### config.mk
export PLATFORM = asap7
export DESIGN_NAME = port_dma_engine_flat
export DESIGN_NICKNAME = d
export VERILOG_FILES = /design/src/rtl/port_dma_pkg.sv /design/src/rtl/port_dma_engine_if.sv /design/src/rtl/port_dma_engine.sv /design/src/flat_wrapper.sv
export SDC_FILE = /design/constraint.sdc
export NUM_CORES = 1
export LEC_CHECK = 0
export BUFFER_PORTS_ARGS = -buffer_cell BUFx2_ASAP7_75t_R
export CAP_MARGIN = 20
export CORE_ASPECT_RATIO = 0.7
export CORE_UTILIZATION = 41
export CORNER = WC
export CTS_CLUSTER_DIAMETER = 40
export DETAILED_ROUTE_END_ITERATION = 10
export REMOVE_ABC_BUFFERS = 1
export SLEW_MARGIN = 30
export SYNTH_ARGS = -nofsm -noshare
export SYNTH_HDL_FRONTEND = slang
export SYNTH_SLANG_ARGS = --single-unit
### constraint.sdc
# times in ps, capacitances in fF
create_clock -name clk -period 1261 [get_ports clk]
set_input_delay 252.2 -clock clk [delete_from_list [all_inputs] [get_ports clk]]
set_output_delay 252.2 -clock clk [all_outputs]
set_load 10 [all_outputs]
### src/rtl/port_dma_pkg.sv
// Shared definitions for the port-bus DMA engine and the peripherals it talks to.
//   - dma_state_t  : engine state encoding (3 bits)
//   - PORT_*_DEF   : default port IDs, also used by the peripheral address decoders
//   - status_full  : extracts the "FIFO full" flag from a status byte
package port_dma_pkg;

    typedef enum logic [2:0] {
        ST_IDLE     = 3'd0,
        ST_SET_ADDR = 3'd1,
        ST_READ_MEM = 3'd2,
        ST_CAPTURE  = 3'd3,
        ST_EVAL     = 3'd4,
        ST_POLL     = 3'd5,
        ST_NEXT     = 3'd6
    } dma_state_t;

    localparam logic [7:0] PORT_ADDR_DEF = 8'h01;   // memory address register (write)
    localparam logic [7:0] PORT_MEM_DEF  = 8'h02;   // memory data (read)
    localparam logic [7:0] PORT_FIFO_DEF = 8'h03;   // FIFO data (write)
    localparam logic [7:0] PORT_STAT_DEF = 8'h04;   // FIFO status (read)

    // Returns the full flag located at bit_idx of a FIFO status byte.
    function automatic logic status_full(input logic [7:0] status, input logic [2:0] bit_idx);
        return status[bit_idx];
    endfunction

endpackage

### src/rtl/port_dma_engine_if.sv
// KCPSM6-style port bus: one port address, one write-data byte, one read-data
// byte and single-cycle read/write qualifiers.
//   master : drives port_id, out_port, write_strobe, read_strobe; receives in_port
//   slave  : the peripheral side, returns in_port one cycle after read_strobe
interface port_dma_engine_if;

    logic [7:0] port_id;
    logic [7:0] out_port;
    logic [7:0] in_port;
    logic       write_strobe;
    logic       read_strobe;

    modport master (
        output port_id,
        output out_port,
        output write_strobe,
        output read_strobe,
        input  in_port
    );

    modport slave (
        input  port_id,
        input  out_port,
        input  write_strobe,
        input  read_strobe,
        output in_port
    );

endinterface

### src/rtl/port_dma_engine.sv
// Port-bus DMA master: copies a programmable run of bytes from a port-mapped
// memory window into a port-mapped FIFO, using the same port_id/strobe bus a
// PicoBlaze would. Supports one-shot and circular jobs, bounded retry while
// the FIFO reports full (error on exhaustion) and abort.
//
// Ports:
//   clk, rst      clock; asynchronous active-high reset
//   start         one-cycle job request, honoured only while idle
//   abort         terminates the current job at the next edge
//   base_addr     first memory address        (latched at start)
//   length        bytes per pass              (latched at start)
//   circular      restart at base after last  (latched at start)
//   busy          job active
//   done          one-cycle pulse at one-shot completion
//   error         sticky retry-exhaustion flag, cleared by the next accepted start
//   count         bytes written to the FIFO in the current pass
//   bus           port bus master (port_id, out_port, in_port, strobes)
//
// Every output is a register. Each state's bus action is computed on the
// transition into that state, so the strobe is high exactly while the engine
// sits in the state that owns it, and in_port (registered by the peripheral)
// is consumed in the following state.
module port_dma_engine
    import port_dma_pkg::*;
#(
    parameter int unsigned ADDR_W    = 8,
    parameter int unsigned LEN_W     = 8,
    parameter logic [7:0]  PORT_ADDR = PORT_ADDR_DEF,
    parameter logic [7:0]  PORT_MEM  = PORT_MEM_DEF,
    parameter logic [7:0]  PORT_FIFO = PORT_FIFO_DEF,
    parameter logic [7:0]  PORT_STAT = PORT_STAT_DEF,
    parameter int unsigned FULL_BIT  = 0,
    parameter int unsigned RETRY_MAX = 255
) (
    input  logic              clk,
    input  logic              rst,
    input  logic              start,
    input  logic              abort,
    input  logic [ADDR_W-1:0] base_addr,
    input  logic [LEN_W-1:0]  length,
    input  logic              circular,
    output logic              busy,
    output logic              done,
    output logic              error,
    output logic [LEN_W-1:0]  count,
    port_dma_engine_if.master bus
);

    // retry only has to count up to RETRY_MAX-1
    localparam int unsigned RETRY_W = (RETRY_MAX > 1) ? $clog2(RETRY_MAX) : 1;

    localparam logic [RETRY_W-1:0] RETRY_LAST = RETRY_W'(RETRY_MAX - 1);
    localparam logic [RETRY_W-1:0] RETRY_ONE  = RETRY_W'(1);
    localparam logic [LEN_W-1:0]   LEN_ONE    = LEN_W'(1);
    localparam logic [LEN_W-1:0]   LEN_ZERO   = LEN_W'(0);
    localparam logic [ADDR_W-1:0]  ADDR_ONE   = ADDR_W'(1);
    localparam logic [2:0]         FULL_IDX   = 3'(FULL_BIT);

    // State and job registers
    dma_state_t          state_r,     state_s;
    logic [ADDR_W-1:0]   base_r,      base_s;
    logic [LEN_W-1:0]    len_r,       len_s;
    logic                circ_r,      circ_s;
    logic [ADDR_W-1:0]   ptr_r,       ptr_s;
    logic [LEN_W-1:0]    remaining_r, remaining_s;
    logic [7:0]          data_r,      data_s;
    logic [RETRY_W-1:0]  retry_r,     retry_s;

    // Output registers
    logic                busy_r,      busy_s;
    logic                done_r,      done_s;
    logic                error_r,     error_s;
    logic [LEN_W-1:0]    count_r,     count_s;
    logic [7:0]          port_id_r,   port_id_s;
    logic [7:0]          out_port_r,  out_port_s;
    logic                wr_r,        wr_s;
    logic                rd_r,        rd_s;

    logic [ADDR_W-1:0]   ptr_inc_s;
    logic                fifo_full_s;

    // Pointer increment wraps naturally modulo 2^ADDR_W.
    assign ptr_inc_s   = ptr_r + ADDR_ONE;
    assign fifo_full_s = status_full(bus.in_port, FULL_IDX);

    // State register and all output/datapath registers
    always_ff @(posedge clk or posedge rst) begin
        if (rst) begin
            state_r     <= ST_IDLE;
            base_r      <= '0;
            len_r       <= '0;
            circ_r      <= 1'b0;
            ptr_r       <= '0;
            remaining_r <= '0;
            data_r      <= '0;
            retry_r     <= '0;
            busy_r      <= 1'b0;
            done_r      <= 1'b0;
            error_r     <= 1'b0;
            count_r     <= '0;
            port_id_r   <= '0;
            out_port_r  <= '0;
            wr_r        <= 1'b0;
            rd_r        <= 1'b0;
        end else begin
            state_r     <= state_s;
            base_r      <= base_s;
            len_r       <= len_s;
            circ_r      <= circ_s;
            ptr_r       <= ptr_s;
            remaining_r <= remaining_s;
            data_r      <= data_s;
            retry_r     <= retry_s;
            busy_r      <= busy_s;
            done_r      <= done_s;
            error_r     <= error_s;
            count_r     <= count_s;
            port_id_r   <= port_id_s;
            out_port_r  <= out_port_s;
            wr_r        <= wr_s;
            rd_r        <= rd_s;
        end
    end

    // Next-state logic; bus values are prepared for the state being entered
    always_comb begin
        state_s     = state_r;
        base_s      = base_r;
        len_s       = len_r;
        circ_s      = circ_r;
        ptr_s       = ptr_r;
        remaining_s = remaining_r;
        data_s      = data_r;
        retry_s     = retry_r;
        busy_s      = busy_r;
        done_s      = 1'b0;
        error_s     = error_r;
        count_s     = count_r;
        port_id_s   = port_id_r;          // port_id holds between strobes
        out_port_s  = out_port_r;
        wr_s        = 1'b0;
        rd_s        = 1'b0;

        if ((state_r != ST_IDLE) && abort) begin
            // Abort beats every other transition; a strobe already on the bus
            // this cycle still completes, no further strobe is issued.
            state_s = ST_IDLE;
            busy_s  = 1'b0;
        end else begin
            case (state_r)
                ST_IDLE: begin
                    if (start && !abort) begin
                        base_s      = base_addr;
                        len_s       = length;
                        circ_s      = circular;
                        ptr_s       = base_addr;
                        remaining_s = length;
                        count_s     = '0;
                        error_s     = 1'b0;
                        if (length != LEN_ZERO) begin
                            state_s    = ST_SET_ADDR;
                            busy_s     = 1'b1;
                            port_id_s  = PORT_ADDR;
                            out_port_s = 8'(base_addr);
                            wr_s       = 1'b1;
                        end else begin
                            // empty job: completes immediately without touching the bus
                            done_s = 1'b1;
                        end
                    end else begin
                        busy_s = 1'b0;
                    end
                end

                ST_SET_ADDR: begin
                    state_s   = ST_READ_MEM;
                    port_id_s = PORT_MEM;
                    rd_s      = 1'b1;
                end

                ST_READ_MEM: begin
                    state_s   = ST_CAPTURE;
                    port_id_s = PORT_STAT;
                    rd_s      = 1'b1;
                end

                ST_CAPTURE: begin
                    // memory responded to READ_MEM's strobe; status read is on the bus now
                    data_s  = bus.in_port;
                    retry_s = '0;
                    state_s = ST_EVAL;
                end

                ST_EVAL: begin
                    if (!fifo_full_s) begin
                        state_s    = ST_NEXT;
                        port_id_s  = PORT_FIFO;
                        out_port_s = data_r;
                        wr_s       = 1'b1;
                        count_s    = count_r + LEN_ONE;
                    end else if (retry_r == RETRY_LAST) begin
                        state_s = ST_IDLE;
                        busy_s  = 1'b0;
                        error_s = 1'b1;
                    end else begin
                        // re-poll status only; the captured memory byte is kept
                        state_s   = ST_POLL;
                        retry_s   = retry_r + RETRY_ONE;
                        port_id_s = PORT_STAT;
                        rd_s      = 1'b1;
                    end
                end

                ST_POLL: begin
                    state_s = ST_EVAL;
                end

                ST_NEXT: begin
                    if (remaining_r == LEN_ONE) begin
                        if (circ_r) begin
                            state_s     = ST_SET_ADDR;
                            ptr_s       = base_r;
                            remaining_s = len_r;
                            count_s     = '0;
                            port_id_s   = PORT_ADDR;
                            out_port_s  = 8'(base_r);
                            wr_s        = 1'b1;
                        end else begin
                            state_s = ST_IDLE;
                            busy_s  = 1'b0;
                            done_s  = 1'b1;
                        end
                    end else begin
                        state_s     = ST_SET_ADDR;
                        ptr_s       = ptr_inc_s;
                        remaining_s = remaining_r - LEN_ONE;
                        port_id_s   = PORT_ADDR;
                        out_port_s  = 8'(ptr_inc_s);
                        wr_s        = 1'b1;
                    end
                end

                default: begin
                    state_s = ST_IDLE;
                    busy_s  = 1'b0;
                end
            endcase
        end
    end

    assign busy             = busy_r;
    assign done             = done_r;
    assign error            = error_r;
    assign count            = count_r;
    assign bus.port_id      = port_id_r;
    assign bus.out_port     = out_port_r;
    assign bus.write_strobe = wr_r;
    assign bus.read_strobe  = rd_r;

endmodule

### src/flat_wrapper.sv
// flat-port wrapper written by rule: the top's interface ports become plain ports
module port_dma_engine_flat import port_dma_pkg::*;
#(
    parameter int unsigned ADDR_W    = 8,
    parameter int unsigned LEN_W     = 8,
    parameter logic [7:0]  PORT_ADDR = PORT_ADDR_DEF,
    parameter logic [7:0]  PORT_MEM  = PORT_MEM_DEF,
    parameter logic [7:0]  PORT_FIFO = PORT_FIFO_DEF,
    parameter logic [7:0]  PORT_STAT = PORT_STAT_DEF,
    parameter int unsigned FULL_BIT  = 0,
    parameter int unsigned RETRY_MAX = 255
)
  (clk, rst, start, abort, base_addr, length, circular, busy, done, error, count, bus_port_id, bus_out_port, bus_write_strobe, bus_read_strobe, bus_in_port);
  port_dma_engine_if bus_i ();
  input  logic clk;
  input  logic rst;
  input  logic start;
  input  logic abort;
  input  logic [ADDR_W-1:0] base_addr;
  input  logic [LEN_W-1:0] length;
  input  logic circular;
  output logic busy;
  output logic done;
  output logic error;
  output logic [LEN_W-1:0] count;
  output wire logic [$bits(bus_i.port_id)-1:0] bus_port_id;
  output wire logic [$bits(bus_i.out_port)-1:0] bus_out_port;
  output wire logic [$bits(bus_i.write_strobe)-1:0] bus_write_strobe;
  output wire logic [$bits(bus_i.read_strobe)-1:0] bus_read_strobe;
  input wire logic [$bits(bus_i.in_port)-1:0] bus_in_port;
  assign bus_port_id = bus_i.port_id;
  assign bus_out_port = bus_i.out_port;
  assign bus_write_strobe = bus_i.write_strobe;
  assign bus_read_strobe = bus_i.read_strobe;
  assign bus_i.in_port = bus_in_port;
  port_dma_engine #(.ADDR_W(ADDR_W), .LEN_W(LEN_W), .PORT_ADDR(PORT_ADDR), .PORT_MEM(PORT_MEM), .PORT_FIFO(PORT_FIFO), .PORT_STAT(PORT_STAT), .FULL_BIT(FULL_BIT), .RETRY_MAX(RETRY_MAX)) u_core (.clk(clk), .rst(rst), .start(start), .abort(abort), .base_addr(base_addr), .length(length), .circular(circular), .busy(busy), .done(done), .error(error), .count(count), .bus(bus_i));
endmodule
; ---- Word level (Yosys, flattened, before mapping)
; Cells that the tools add are included.
[op_classes]
addsub = 4
eq_ne = 26
muxes = 64
n_bitwise = 1
n_reduce_logical = 24
[op_table]
columns = op, n
row1 = 8-bit two-way mux, 21
row2 = 8-bit case mux with 2 select lines, 3
row3 = 8-bit case mux with 3 select lines, 2
row4 = 8-bit case mux with 5 select lines, 1
row5 = 1-bit two-way mux, 26
row6 = "8-bit by 1-bit adder with 8-bit output, second input constant", 3
row7 = 6-bit AND reduction, 4
row8 = 3-bit case mux with 6 select lines, 1
row9 = 3-bit two-way mux, 5
row10 = "2-bit by 1-bit != test with 1-bit output, second input constant", 6
row11 = "3-bit by 1-bit != test with 1-bit output, second input constant", 4
row12 = "3-bit == test, second input constant", 3
row13 = "8-bit by 1-bit == test with 1-bit output, second input constant", 1
row14 = "8-bit == test, second input constant", 1
row15 = 4-bit AND reduction, 2
row16 = 8-bit nonzero test, 1
row17 = "8-bit by 1-bit subtractor with 8-bit output, second input constant", 1
row18 = "3-bit by 2-bit == test with 1-bit output, second input constant", 2
row19 = "2-bit != test, second input constant", 3
row20 = "3-bit by 2-bit != test with 1-bit output, second input constant", 2
row21 = "3-bit != test, second input constant", 2
row22 = 1-bit case mux with 2 select lines, 3
row23 = 2-bit nonzero test, 3
row24 = 3-bit nonzero test, 2
row25 = 14 further kinds, 17
[word_totals]
register_bits = 81
input_bits = 29
out_inout_bits = 29
elab_cells = 135

; ---- Longest topological paths before layout
; Gate-level depths: netlist of the first run.
[logic_depth]
ltp_word = 5
depth_mapped = 8
depth_no_buf = 5

; ---- Worst setup path before layout of the first run
; OpenSTA, ideal clock, no wires.
[synth_path]
path_type = input to register
start = input port abort
end = register u_core.base_r[1]
setup_time_ps = 34.1
arrival_time_ps = 534.9
t_required_ps = 1226.9
setup_slack_ps = 692.0
path_stages = 8
path_buffers = 3
cell_sequence = BUFx3 INVx1 NAND2x1 OR3x1 BUFx2 BUFx2 NAND2x1 OA21x2
[synth_between]
elab_chain_cells = 3
elab_cells_between_ends = 5
classes_between = bitwise (1) / reduce/logical (4)
[synth_rtl]
columns = item, line
row1 = start: declaration, flat_wrapper.sv:18  ; input logic abort;
row2 = 1-bit logical NOT or 1-bit logical AND (tied branches), "port_dma_engine.sv:152, port_dma_engine.sv:144"
row3 = 1-bit logical AND or 1-bit NOT (tied branches), --
row4 = 3-bit AND reduction (no line) (*), --
row5 = end signal: assignment, port_dma_engine.sv:107  ; base_r <= base_s;
row6 = end: declaration, port_dma_engine.sv:61  ; logic [ADDR_W-1:0] base_r, base_s;
; Every way passes the cells marked *; elsewhere a longest branch is shown, timed or not.
; A chain may end at the register's enable or synchronous reset.

; ---- Final worst setup path of the first run
[layout_path]
start = register u_core.state_r[2]
end = register u_core.out_port_r[7], in the netlist u_core.bus.out_port[7]
[layout_between]
elab_chain_cells = 4
elab_cells_between_ends = 13
classes_between = eq/ne (6) / mux (1) / bitwise (1) / reduce/logical (5)
[layout_rtl]
columns = item, line
row1 = start: declaration, port_dma_engine.sv:60  ; dma_state_t state_r, state_s;
row2 = start signal: assignment, port_dma_engine.sv:106  ; state_r <= state_s;
row3 = branches (longest 4 deep; another with 6-bit AND reduction), --
row4 = end signal: assignment, port_dma_engine.sv:119  ; out_port_r <= out_port_s;
row5 = end: declaration, port_dma_engine.sv:75  ; logic [7:0] out_port_r, out_port_s;
; Several ways; the timed one is not identified.

==> metrics.csv, run 1 <==
stage;metric;value;unit
power_and_ir_drop;static_leakage;747;nW
power_and_ir_drop;peak_vdd_ir;1500;uV
global_routing;grt_first_pass_wirelength;2.29;mm
synth;synth_cell_type_count;44;
floorplanning;chipWidth;17.6;um
synth;ys.flop_type;DFFASRHQNx1_ASAP7_75t_R;
synth;synth_area_leaders;DFFASRHQNx1_ASAP7_75t_R (41%), OA21x2_ASAP7_75t_R (7.9%), AO21x1_ASAP7_75t_R (4.7%);
drt;detail_route.wirelength;1.45;mm
drt;route.detailed.vias_per_inst;7.27;
clock_tree;clk-insertion-delay-late;96;ps
timing;maxSlewViolCount;0;
clock_tree;cts.sink_count;76;
drt;remaining_drc_errors;0;
drt;drtAntennaViolNets;0;
worst_setup_path;crit_family;simple AND/OR/NAND/NOR gates;
power_and_ir_drop;power_frac_comb;48.6;%
run_status;status;complete, no violations;
worst_setup_path;highest_delay_cell_along_the_critical_path;DFFASRHQNx1_ASAP7_75t_R;
timing;timing.final.hold_violations;0;
floorplanning;ioPinCount;58;
floorplanning;floorplan.die_area;226;sq um
global_routing;first_global_vias;4507;
worst_setup_path;path_max_fanout;26;
power_and_ir_drop;power.total;0.282;mW
timing;worst_slew_pin_slew;215;ps
clock_tree;clkTransAtPathRegs;38;ps
worst_setup_path;worst_setup_path_start_kind;flop;
cells_and_area;total_number_of_nets_in_the_final_design;636;
power_and_ir_drop;seq_power_share;37.5;%
worst_setup_path;worst-path-buf-inv;1;
synth;post-synth-top-area-cell;DFFASRHQNx1_ASAP7_75t_R;
clock_tree;cts-htree-levels;3;
cells_and_area;area_growth_syn_to_layout;13.2;%
global_routing;grt-ovfl-total;0;
clock_tree;tritoncts;built;
clock_tree;clock_tree.buffer_depth;2;
drt;initialDrtViolationCount;103;
synth;synth_top_area_share;41.5;%
worst_setup_path;timing_worst_setup_path_type;flop to flop;
synth;synth.yosys.seq_area_share;41.5;%
clock_tree;postCtsHoldBufs;0;
power_and_ir_drop;p_sw;0.119;mW
worst_setup_path;worst-endpoint-required;1329;ps
cells_and_area;drive_above_1_share;33.5;%
floorplanning;initial_core_utilization;41.5;%
timing;fmaxAchievable;1650;MHz
clock_tree;tritoncts.num_buffers;9;
timing;final.setup_skew;7.28;ps
power_and_ir_drop;power.clock.fraction;13.9;%
global_routing;grt_usage;7.97;%
timing;relSlewSlack;32.7;%
drt;detail_route.first_pass.iterations;3;
floorplanning;placement_rows;40;
synth;dominant_cell_by_count_in_the_synthesized_netlist;DFFASRHQNx1_ASAP7_75t_R;
placed_design;place_congestion;0.564;
job;maxCapViolCount;0;
synth;syn_inst;493;
timing;fin_crit;608;ps
synth;yosys-top-cells-count;DFFASRHQNx1_ASAP7_75t_R (76), INVx1_ASAP7_75t_R (63), OA21x2_ASAP7_75t_R (54), AO21x1_ASAP7_75t_R (37), NAND2x1_ASAP7_75t_R (27);
clock_tree;cts_setup_buffers;0;
timing;setup-tns-final;0;ps
synth;ys_warn_count;1;
power_and_ir_drop;power_density;3580;nW/um^2
power_and_ir_drop;power_switching_share;42.4;%
worst_setup_path;critical_path.max_stage_delay;177;ps
synth;synth.ff_latch_count;76;
synth;synthArstFlopShare;100;%
timing;holdWs;85.0;ps
placed_design;portBuffers;52;
hold_path;hp-class;flop to flop;
worst_setup_path;end_kind;flop;
power_and_ir_drop;power_report.internal_total;0.161;mW
floorplanning;core_footprint;167;sq um
synth;syn_avg_cell_area;0.141;sq um
worst_setup_path;data_arrival_at_the_endpoint_of_the_critical_path;675;ps
worst_setup_path;path_cells;NOR2x1 > NAND2x1 > BUFx2 > OR3x2 > NAND3x2 > OA31x2;
clock_tree;cts_resized;0;
placed_design;dpl.hpwl;1.06;mm
cells_and_area;diodes;0;
drt;routed-via-count;5030;
clock_tree;cts.root.buffer_cell;BUFx4_ASAP7_75t_R;
timing;setup_repair_after_global_routing_missed_its_margin;false;
synth;synthesis.area;69.5;sq um
timing;timing.final.setup_violations;0;
timing;period_share;48.2;%
floorplanning;die_h;12.9;um
global_routing;pin_count_of_the_biggest_net_entering_global_routing;53;
drt;avgRoutedWirePerCell;2.09;um
[stage by stage]
step / instance area [sq um] / setup WS (ps) / std cells / util, %
2_1_floorplan: 69.6 / 659 / 536 / -
3_3_place_gp: 76.1 / 625 / 672 / 45.5
3_5_place_dp: 76.4 / 621 / 674 / 45.6
4_1_cts: 78.4 / 654 / 690 / 46.8
5_1_grt: 78.7 / 627 / 692 / 47.0
6_report: 78.7 / 653 / 692 / 47.0
[layout by cell type (no fill, tap or decap), drive strengths merged]
cell,count
DFFASRHQN,76
TIEHI,76
INV,71
BUF,71
OA21,54
AO21,38
NAND2,27
OR2,19
OR3,19
AND2,17
NOR2,13
AND3,13
AND4,12
OAI21,11
AOI21,10
AO31,9
OA211,8
OR4,8
AO221,7
AO32,6
AOI22,5
AO22,5
TIELO,5
AND5,5
AOI211,4
XNOR2,4
NAND3,4
OAI22,3
OR5,3
AO211,2
AO222,2
XOR2,2
OA31,1
AOI221,1
CKINVDC,1
[sequential cells by signal, summed over array words and instances, names as in the netlist]
signal / flops
u_core.done: 1
u_core.bus.write_strobe: 1
u_core.remaining_r: 8
u_core.retry_r: 8
u_core.circ_r: 1
u_core.count: 8
u_core.bus.out_port: 8
u_core.bus.port_id: 3
u_core.bus.read_strobe: 1
u_core.state_r: 3
u_core.data_r: 8
u_core.base_r: 8
u_core.error: 1
u_core.len_r: 8
u_core.ptr_r: 8
u_core.busy: 1
[final timing paths]
check,start,end,slack (ps),cells past startpoint
worst min register to register,u_core.error$_DFFE_PP0P_,u_core.error$_DFFE_PP0P_,85,1
max in group asynchronous,rst,u_core.done$_DFF_PP0_,874,3
worst max-delay path,u_core.state_r[2]$_DFFE_PP0P_,u_core.bus.out_port[7]$_DFFE_PP0P_,653,6
worst min-delay path,u_core.error$_DFFE_PP0P_,u_core.error$_DFFE_PP0P_,85,1
worst max register to register,u_core.state_r[2]$_DFFE_PP0P_,u_core.bus.out_port[7]$_DFFE_PP0P_,653,6
min in group asynchronous,rst,u_core.data_r[5]$_DFFE_PP0P_,196,2
[cell families (layout without fill, tap and decap cells)]
group | Yosys count | count (layout) | share of synthesized area (%)
AOI/OAI and AO/OA | 166 | 166 | 28.5
DFF | 76 | 76 | 41.5
xor gates and xnor gates | 6 | 6 | 1.39
and+or+nand+nor | 140 | 140 | 19.5
buffers and inverters | 103 | 143 | 9.01
other | 2 | 81 | 0.126
[power by group through the flow]
| stage | combinational [mW] | sequential [mW] | clock, mW |
|---|---|---|---|
| after floorplan | 0.116 | 0.104 | 0 |
| after global placement | 0.135 | 0.107 | 0 |
| after detailed placement | 0.136 | 0.107 | 0 |
| after CTS | 0.136 | 0.106 | 0.0397 |
| after global routing | 0.143 | 0.108 | 0.0415 |
| final | 0.137 | 0.106 | 0.0390 |
[routing by layer]
layer,wire [um],vias to the layer above,global-route usage (%)
M1,-,1859,-
M2,628,2876,20.3
M3,642,249,14.0
M4,133,46,2.86
M5,44,0,2.29
M6,0,0,0
M7,0,-,0
[area by class of cell]
cell class,count,area [sq um]
sequential,76,28.8
timing repair buffer,60,4.61
tap,80,2.33
multi-input combinational,312,34.3
tie,81,3.54
clock inverter,5,0.700
clock buffer,11,1.33
fill,882,88.7
inverter,67,3.03
Power figures use the tool's default switching activity.
==> inputs of run 2 (changes only) <==
- clock period: 1261 -> 520 ps (I/O delays scaled with it)
==> run 2 against run 1 <==
Wire length up 4.2%; flip-flop and latch count unchanged; clock skew down 0.085 ps; clock power rose to 2.6 times the previous value; design area up 1.4%; total power up 150%; global-route usage up 0.41 points; via count up 2.4%; non-clock buffer count up 13; critical path type unchanged; critical endpoint unchanged; largest cell class unchanged.
==> metrics.csv, run 2 (synthesized netlist as in run 1, its figures left out) <==
stage;metric;value;unit;change
power_and_ir_drop;peak_vdd_ir;4530;uV;+200%
clock_tree;clock_tree.buffer_depth;2;;unchanged
worst_setup_path;critical_path.startpoint;u_core.remaining_r[6]$_DFFE_PP0P_;;
cells_and_area;diodes;0;;unchanged
placed_design;portBuffers;52;;unchanged
power_and_ir_drop;power_density;8760;nW/um^2;+140%
drt;remaining_drc_errors;0;;unchanged
placed_design;dpl.hpwl;1.13;mm;+6.0%
timing;fin_crit;495;ps;-112 ps
floorplanning;floorplan.die_area;226;sq um;unchanged
clock_tree;cts_resized;0;;unchanged
timing;holdWs;38.9;ps;-46.1 ps
drt;drtAntennaViolNets;0;;unchanged
timing;maxSlewViolCount;0;;unchanged
hold_path;hp-class;input port to async pin;;
floorplanning;initial_core_utilization;41.5;%;unchanged
floorplanning;chipWidth;17.6;um;unchanged
cells_and_area;multi_input_area;34.3;sq um;unchanged
floorplanning;die_h;12.9;um;unchanged
clock_tree;cts.root.buffer_cell;BUFx4_ASAP7_75t_R;;
clock_tree;clkTransAtPathRegs;37;ps;about the same
cells_and_area;total_number_of_nets_in_the_final_design;649;;+2.0%
worst_setup_path;end_kind;flop;;
timing;final.setup_skew;7.19;ps;-0.0854 ps
cells_and_area;final_cell_mix;DFFASRHQNx1_ASAP7_75t_R (76), TIEHIx1_ASAP7_75t_R (76), BUFx2_ASAP7_75t_R (65);;
drt;avgRoutedWirePerCell;2.14;um;+2.3%
drt;detail_route.first_pass.iterations;2;;-1
drt;route.detailed.vias_per_inst;7.31;;+0.54%
power_and_ir_drop;static_leakage;763;nW;+2.2%
drt;routed-wl-m3;674;um;+5.0%
cells_and_area;drive_above_1_share;34.9;%;+1.4 points
worst_setup_path;worst_r2r_startpoint;u_core.remaining_r[6]$_DFFE_PP0P_;;
drt;initialDrtViolationCount;105;;+1.9%
worst_setup_path;timing_worst_setup_path_type;flop to flop;;
drt;routedLengthm2;644;um;+2.5%
global_routing;first_global_vias;4597;;+2.0%
global_routing;grt_usage;8.38;%;+0.41 points
worst_setup_path;data_arrival_at_the_endpoint_of_the_critical_path;562;ps;-114 ps
timing;setup-tns-final;0;ps;unchanged
power_and_ir_drop;power.total;0.698;mW;+150%
global_routing;pin_count_of_the_biggest_net_entering_global_routing;33;;-38%
floorplanning;placement_rows;40;;unchanged
run_status;status;complete, no violations;;
drt;m4_wirelength;154;um;+16%
timing;timing.final.hold_violations;0;;unchanged
clock_tree;cts-htree-levels;3;;unchanged
worst_setup_path;worst_setup_path_start_kind;flop;;
clock_tree;clk-insertion-delay-late;95;ps;about the same
clock_tree;tritoncts;built;;
placed_design;place_ws;37.4;ps;-583 ps
floorplanning;core_footprint;167;sq um;unchanged
job;maxCapViolCount;0;;unchanged
drt;top_signal_layer_used;M5;;
cells_and_area;area_growth_syn_to_layout;14.8;%;
cells_and_area;sequential_cell_area;28.8;sq um;unchanged
timing;worst_slew_pin_slew;162;ps;-53.1 ps
drt;routed-via-count;5152;;+2.4%
drt;detail_route.wirelength;1.51;mm;+4.2%
timing;fmaxAchievable;2020;MHz;+23%
cells_and_area;n_fill_cell;900;;+2.0%
timing;setup_repair_after_global_routing_missed_its_margin;false;;
floorplanning;ioPinCount;58;;unchanged
global_routing;grt_first_pass_wirelength;2.40;mm;+4.9%
placed_design;place_congestion;0.574;;+1.9%
worst_setup_path;path_max_fanout;13;;-50%
clock_tree;cts.sink_count;76;;unchanged
clock_tree;tritoncts.num_buffers;9;;unchanged
timing;period_share;95.2;%;+47 points
global_routing;grt-ovfl-total;0;;unchanged
clock_tree;cts_setup_buffers;0;;unchanged
worst_setup_path;worst-endpoint-required;587;ps;-742 ps
timing;relSlewSlack;49.3;%;+17 points
timing;timing.final.setup_violations;0;;unchanged
clock_tree;postCtsHoldBufs;0;;unchanged
timing;setup_ws;24.8;ps;-629 ps
[run 2: changes by cell type in the layout (fill, tap and decap cells not counted), sizes merged]
cell  before  now
INV       71   69
BUF       71   86
[run 2: path summary, 6_finish.rpt]
kind                                                      end  slack [ps]  cells after the start
min in group clk                    u_core.circ_r$_DFFE_PP0P_          40                      2
min reg2reg                          u_core.error$_DFFE_PP0P_          85                      1
max in group asynchronous         u_core.len_r[1]$_DFFE_PP0P_         343                      3
max                        u_core.bus.out_port[7]$_DFFE_PP0P_          25                      5
min                              u_core.data_r[6]$_DFFE_PP0P_          39                      2
max reg2reg                u_core.bus.out_port[7]$_DFFE_PP0P_          25                      5
[run 2: where the power goes]
part / switching (mW) / total, mW / internal [mW]
clock: 0.0493 / 0.100 / 0.0508
combinational: 0.200 / 0.352 / 0.152
sequential: 0.0419 / 0.246 / 0.204
[run 2: layout make-up]
class / count / area share, %
multi-input cells: 312 / 43.0
clock buffers: 13 / 2.14
flip-flops and latches: 76 / 36.1
well taps: 80 / 2.93
clock inverters: 3 / 0.603
tie cells: 81 / 4.44
inverters: 67 / 3.78
repair buffers: 73 / 6.97
[run 2: per-stage QoR]
stage / cell area (sq um) / util, % / instances
after floorplan: 69.6 / - / 536
after global placement: 77.6 / 46.3 / 689
after detailed placement: 77.6 / 46.3 / 689
after CTS: 79.8 / 47.6 / 705
after global routing: 79.8 / 47.6 / 705
final: 79.8 / 47.6 / 705
[run 2: worst max-delay path, cell delays in order (launching register included)]
cell and delay [ps]:
DFFASRHQNx1_ASAP7_75t_R 127, AND4x2_ASAP7_75t_R 89, NAND3x2_ASAP7_75t_R 23, OR3x2_ASAP7_75t_R 99, NAND3x2_ASAP7_75t_R 64, OA31x2_ASAP7_75t_R 60
[run 2: routing by layer]
metal	GRT usage [%]	vias up
M1	-	1886
M7	0	-
M4	2.75	43
M6	0	0
M3	15.0	309
M5	1.94	0
M2	21.6	2914
==> inputs of run 3 (changes only) <==
- clock period: 520 -> 463 ps (I/O delays scaled with it)
==> run 3 against run 2 <==
First-iteration DRC count grew 11%; die area is the same; flip-flop and latch count is the same; worst setup slack lost 13 ps; critical path type unchanged; largest power group unchanged; critical path depth grew 2; critical endpoint is now u_core.len_r[7]$_DFFE_PP0P_; final cell count grew 3.7%; design area grew 2.3%; count of clock-buffer cells in the layout shrank 1; sequential share of layout area shrank 0.81 points; maximum frequency grew 9.7%.
==> metrics.csv, run 3 (synthesized netlist as in run 1, its figures left out) <==
stage;metric;value;unit;change
worst_setup_path;path_max_fanout;14;;+1
clock_tree;cts.sink_count;76;;unchanged
power_and_ir_drop;power.total;0.797;mW;+14%
clock_tree;cts.root.buffer_cell;BUFx4_ASAP7_75t_R;;
clock_tree;postCtsHoldBufs;0;;unchanged
power_and_ir_drop;p_sw;0.331;mW;+14%
clock_tree;clock_tree.buffer_depth;2;;unchanged
worst_setup_path;critical_path.startpoint;u_core.state_r[2]$_DFFE_PP0P_;;
timing;timing.final.setup_violations;0;;unchanged
timing;maxSlewViolCount;0;;unchanged
worst_setup_path;logic_depth_of_the_worst_setup_path_including_buffers;7;;+2
power_and_ir_drop;power_switching_share;41.5;%;-0.16 points
worst_setup_path;setup.reg_to_reg.worst_slack;12;ps;-13 ps
cells_and_area;n_fill_cell;880;;-2.2%
cells_and_area;diodes;0;;unchanged
worst_setup_path;worstSetupEndpoint;u_core.len_r[7]$_DFFE_PP0P_;;
power_and_ir_drop;power_report.internal_total;0.466;mW;+14%
timing;fin_crit;451;ps;-43.8 ps
floorplanning;chipWidth;17.6;um;unchanged
worst_setup_path;worst-endpoint-required;527;ps;-59 ps
clock_tree;tritoncts.num_buffers;9;;unchanged
drt;avgRoutedWirePerCell;2.08;um;-2.7%
drt;routedLengthm2;634;um;-1.6%
drt;routed-via-count;5213;;+1.2%
drt;detail_route.wirelength;1.52;mm;+0.86%
placed_design;dpl.hpwl;1.17;mm;+4.0%
cells_and_area;final_cell_mix;BUFx2_ASAP7_75t_R (88), DFFASRHQNx1_ASAP7_75t_R (76), TIEHIx1_ASAP7_75t_R (76);;
placed_design;place_congestion;0.575;;+0.19%
global_routing;grt.m2_usage;21.1;%;-0.53 points
cells_and_area;most_common_library_cell_in_the_layout_ignoring_fill_and_taps;BUFx2_ASAP7_75t_R;;
worst_setup_path;highest_delay_cell_along_the_critical_path;DFFASRHQNx1_ASAP7_75t_R;;
power_and_ir_drop;static_leakage;806;nW;+5.6%
power_and_ir_drop;power.clock.fraction;13.2;%;-1.1 points
power_and_ir_drop;seq_power_share;33.4;%;-1.9 points
worst_setup_path;crit_family;buffers and inverters;;
timing;fmaxAchievable;2220;MHz;+9.7%
timing;period_share;97.5;%;+2.3 points
worst_setup_path;path_cells;BUFx6f > AND3x1 > BUFx2 > AND3x1 > BUFx2 > OR2x2 > OA21x2;;
power_and_ir_drop;peak_vdd_ir;4430;uV;-2.3%
cells_and_area;total_number_of_nets_in_the_final_design;675;;+4.0%
timing;timing.final.hold_violations;0;;unchanged
power_and_ir_drop;power_density;9770;nW/um^2;+12%
timing;setup_repair_after_global_routing_missed_its_margin;false;;
placed_design;place.detailed.instances;710;;+3.0%
drt;initialDrtViolationCount;117;;+11%
global_routing;m4_use_gr;2.59;%;-0.16 points
floorplanning;placement_rows;40;;unchanged
job;maxCapViolCount;0;;unchanged
clock_tree;tritoncts;built;;
power_and_ir_drop;power_frac_comb;53.4;%;+3.0 points
timing;relSlewSlack;45.0;%;-4.3 points
drt;detail_route.first_pass.iterations;5;;+3
worst_setup_path;worst_setup_path_start_kind;flop;;
floorplanning;die_h;12.9;um;unchanged
drt;m4_wirelength;149;um;-3.2%
placed_design;placed_cell_area;79.4;sq um;+2.3%
drt;routed-wl-m3;700;um;+3.9%
cells_and_area;area_growth_syn_to_layout;17.4;%;
cells_and_area;fin_area;81.6;sq um;+2.3%
placed_design;portBuffers;52;;unchanged
global_routing;pin_count_of_the_biggest_net_entering_global_routing;37;;+12%
timing;worst_slew_pin_slew;176;ps;+13.7 ps
global_routing;grt_usage;8.39;%;+0.015 points
drt;route.detailed.vias_per_inst;7.13;;-2.4%
floorplanning;ioPinCount;58;;unchanged
timing;holdWs;28.5;ps;-10.3 ps
drt;remaining_drc_errors;0;;unchanged
global_routing;use_m3;15.6;%;+0.65 points
worst_setup_path;end_kind;flop;;
cells_and_area;drive_above_1_share;37.5;%;+2.6 points
timing;final.setup_skew;7.69;ps;+0.497 ps
worst_setup_path;critical_path.max_stage_delay;108;ps;-19 ps
floorplanning;initial_core_utilization;41.5;%;unchanged
floorplanning;floorplan.die_area;226;sq um;unchanged
worst_setup_path;timing_worst_setup_path_type;flop to flop;;
clock_tree;cts_setup_buffers;0;;unchanged
run_status;status;complete, no violations;;
drt;drtAntennaViolNets;0;;unchanged
clock_tree;cts-htree-levels;3;;unchanged
floorplanning;core_footprint;167;sq um;unchanged
hold_path;min_delay_path_depth;2;;
global_routing;layer_with_the_highest_usage_after_global_routing;M2;;
worst_setup_path;data_arrival_at_the_endpoint_of_the_critical_path;516;ps;-46 ps
clock_tree;cts_resized;0;;unchanged
cells_and_area;final_instance_count_excl_fillers;731;;+3.7%
worst_setup_path;worst-path-buf-inv;3;;+3
hold_path;hp-class;input port to flop;;
global_routing;grt-ovfl-total;0;;unchanged
worst_setup_path;r2r.worst_path.cells;7;;+2
clock_tree;clkTransAtPathRegs;38;ps;about the same
worst_setup_path;worst_r2r_startpoint;u_core.state_r[2]$_DFFE_PP0P_;;
worst_setup_path;rr_endpoint;u_core.len_r[7]$_DFFE_PP0P_;;
clock_tree;clk-insertion-delay-late;95;ps;about the same
global_routing;grt_first_pass_wirelength;2.43;mm;+1.3%
global_routing;first_global_vias;4891;;+6.4%
run 3: cell count changes in the layout (fill, tap and decap cells not counted):
cell	before	now
BUFx10_ASAP7_75t_R	3	1
BUFx5_ASAP7_75t_R	0	2
BUFx3_ASAP7_75t_R	6	4
CKINVDCx5p33_ASAP7_75t_R	1	0
BUFx6f_ASAP7_75t_R	2	5
BUFx8_ASAP7_75t_R	1	2
BUFx2_ASAP7_75t_R	65	88
INVx5_ASAP7_75t_R	0	2
run 3: per-layer routing:
| layer | up-vias | share of wire [%] |
|---|---|---|
| M2 | 2960 | 42 |
| M6 | 0 | 0 |
| M1 | 1937 | - |
| M3 | 275 | 46 |
| M7 | - | 0 |
| M4 | 41 | 9.8 |
| M5 | 0 | 2.5 |
run 3: worst register-to-register path: cells and delay by family (launching register included):
| kind | cells | stage delay [ps] |
|---|---|---|
| DFF | 1 | 108 |
| and+or+nand+nor | 3 | 141 |
| buffers and inverters | 3 | 142 |
| AOI/OAI and AO/OA | 1 | 30 |
run 3: metrics by stage:
stage,utilization [%],TNS (ps),setup slack (ps)
2_1_floorplan,-,-2336,-108
4_1_cts,48.5,0,10.8
6_report,48.7,0,11.6
5_1_grt,48.7,0,0.696
3_5_place_dp,47.4,0,19.7
3_3_place_gp,47.4,0,24.8
run 3: worst min path at each step:
stage | from | slack, ps | to
final | circular | 29 | u_core.circ_r$_DFFE_PP0P_
after global routing | circular | 23 | u_core.circ_r$_DFFE_PP0P_
after CTS | circular | 25 | u_core.circ_r$_DFFE_PP0P_
after global placement | u_core.error$_DFFE_PP0P_ | 83 | u_core.error$_DFFE_PP0P_
after floorplan | u_core.error$_DFFE_PP0P_ | 79 | u_core.error$_DFFE_PP0P_
after detailed placement | u_core.error$_DFFE_PP0P_ | 84 | u_core.error$_DFFE_PP0P_
run 3: cell type report:
cell class	count	area, sq um	area share [%]
Tap cell	80	2.33	2.86
Multi-Input combinational cell	312	34.3	42.1
Inverter	67	3.02	3.70
Clock buffer	12	1.47	1.81
Sequential cell	76	28.8	35.3
Clock inverter	4	0.365	0.447
Timing Repair Buffer	99	7.73	9.47
Tie cell	81	3.54	4.34
run 3: power by group through the flow:
stage               registers, mW  logic (mW)  clock network, mW
finish                      0.266       0.426              0.106
global route                0.270       0.445              0.112
CTS                         0.266       0.422              0.107
detailed placement          0.270       0.421                  0
global placement            0.270       0.418                  0
floorplan                   0.284       0.316                  0
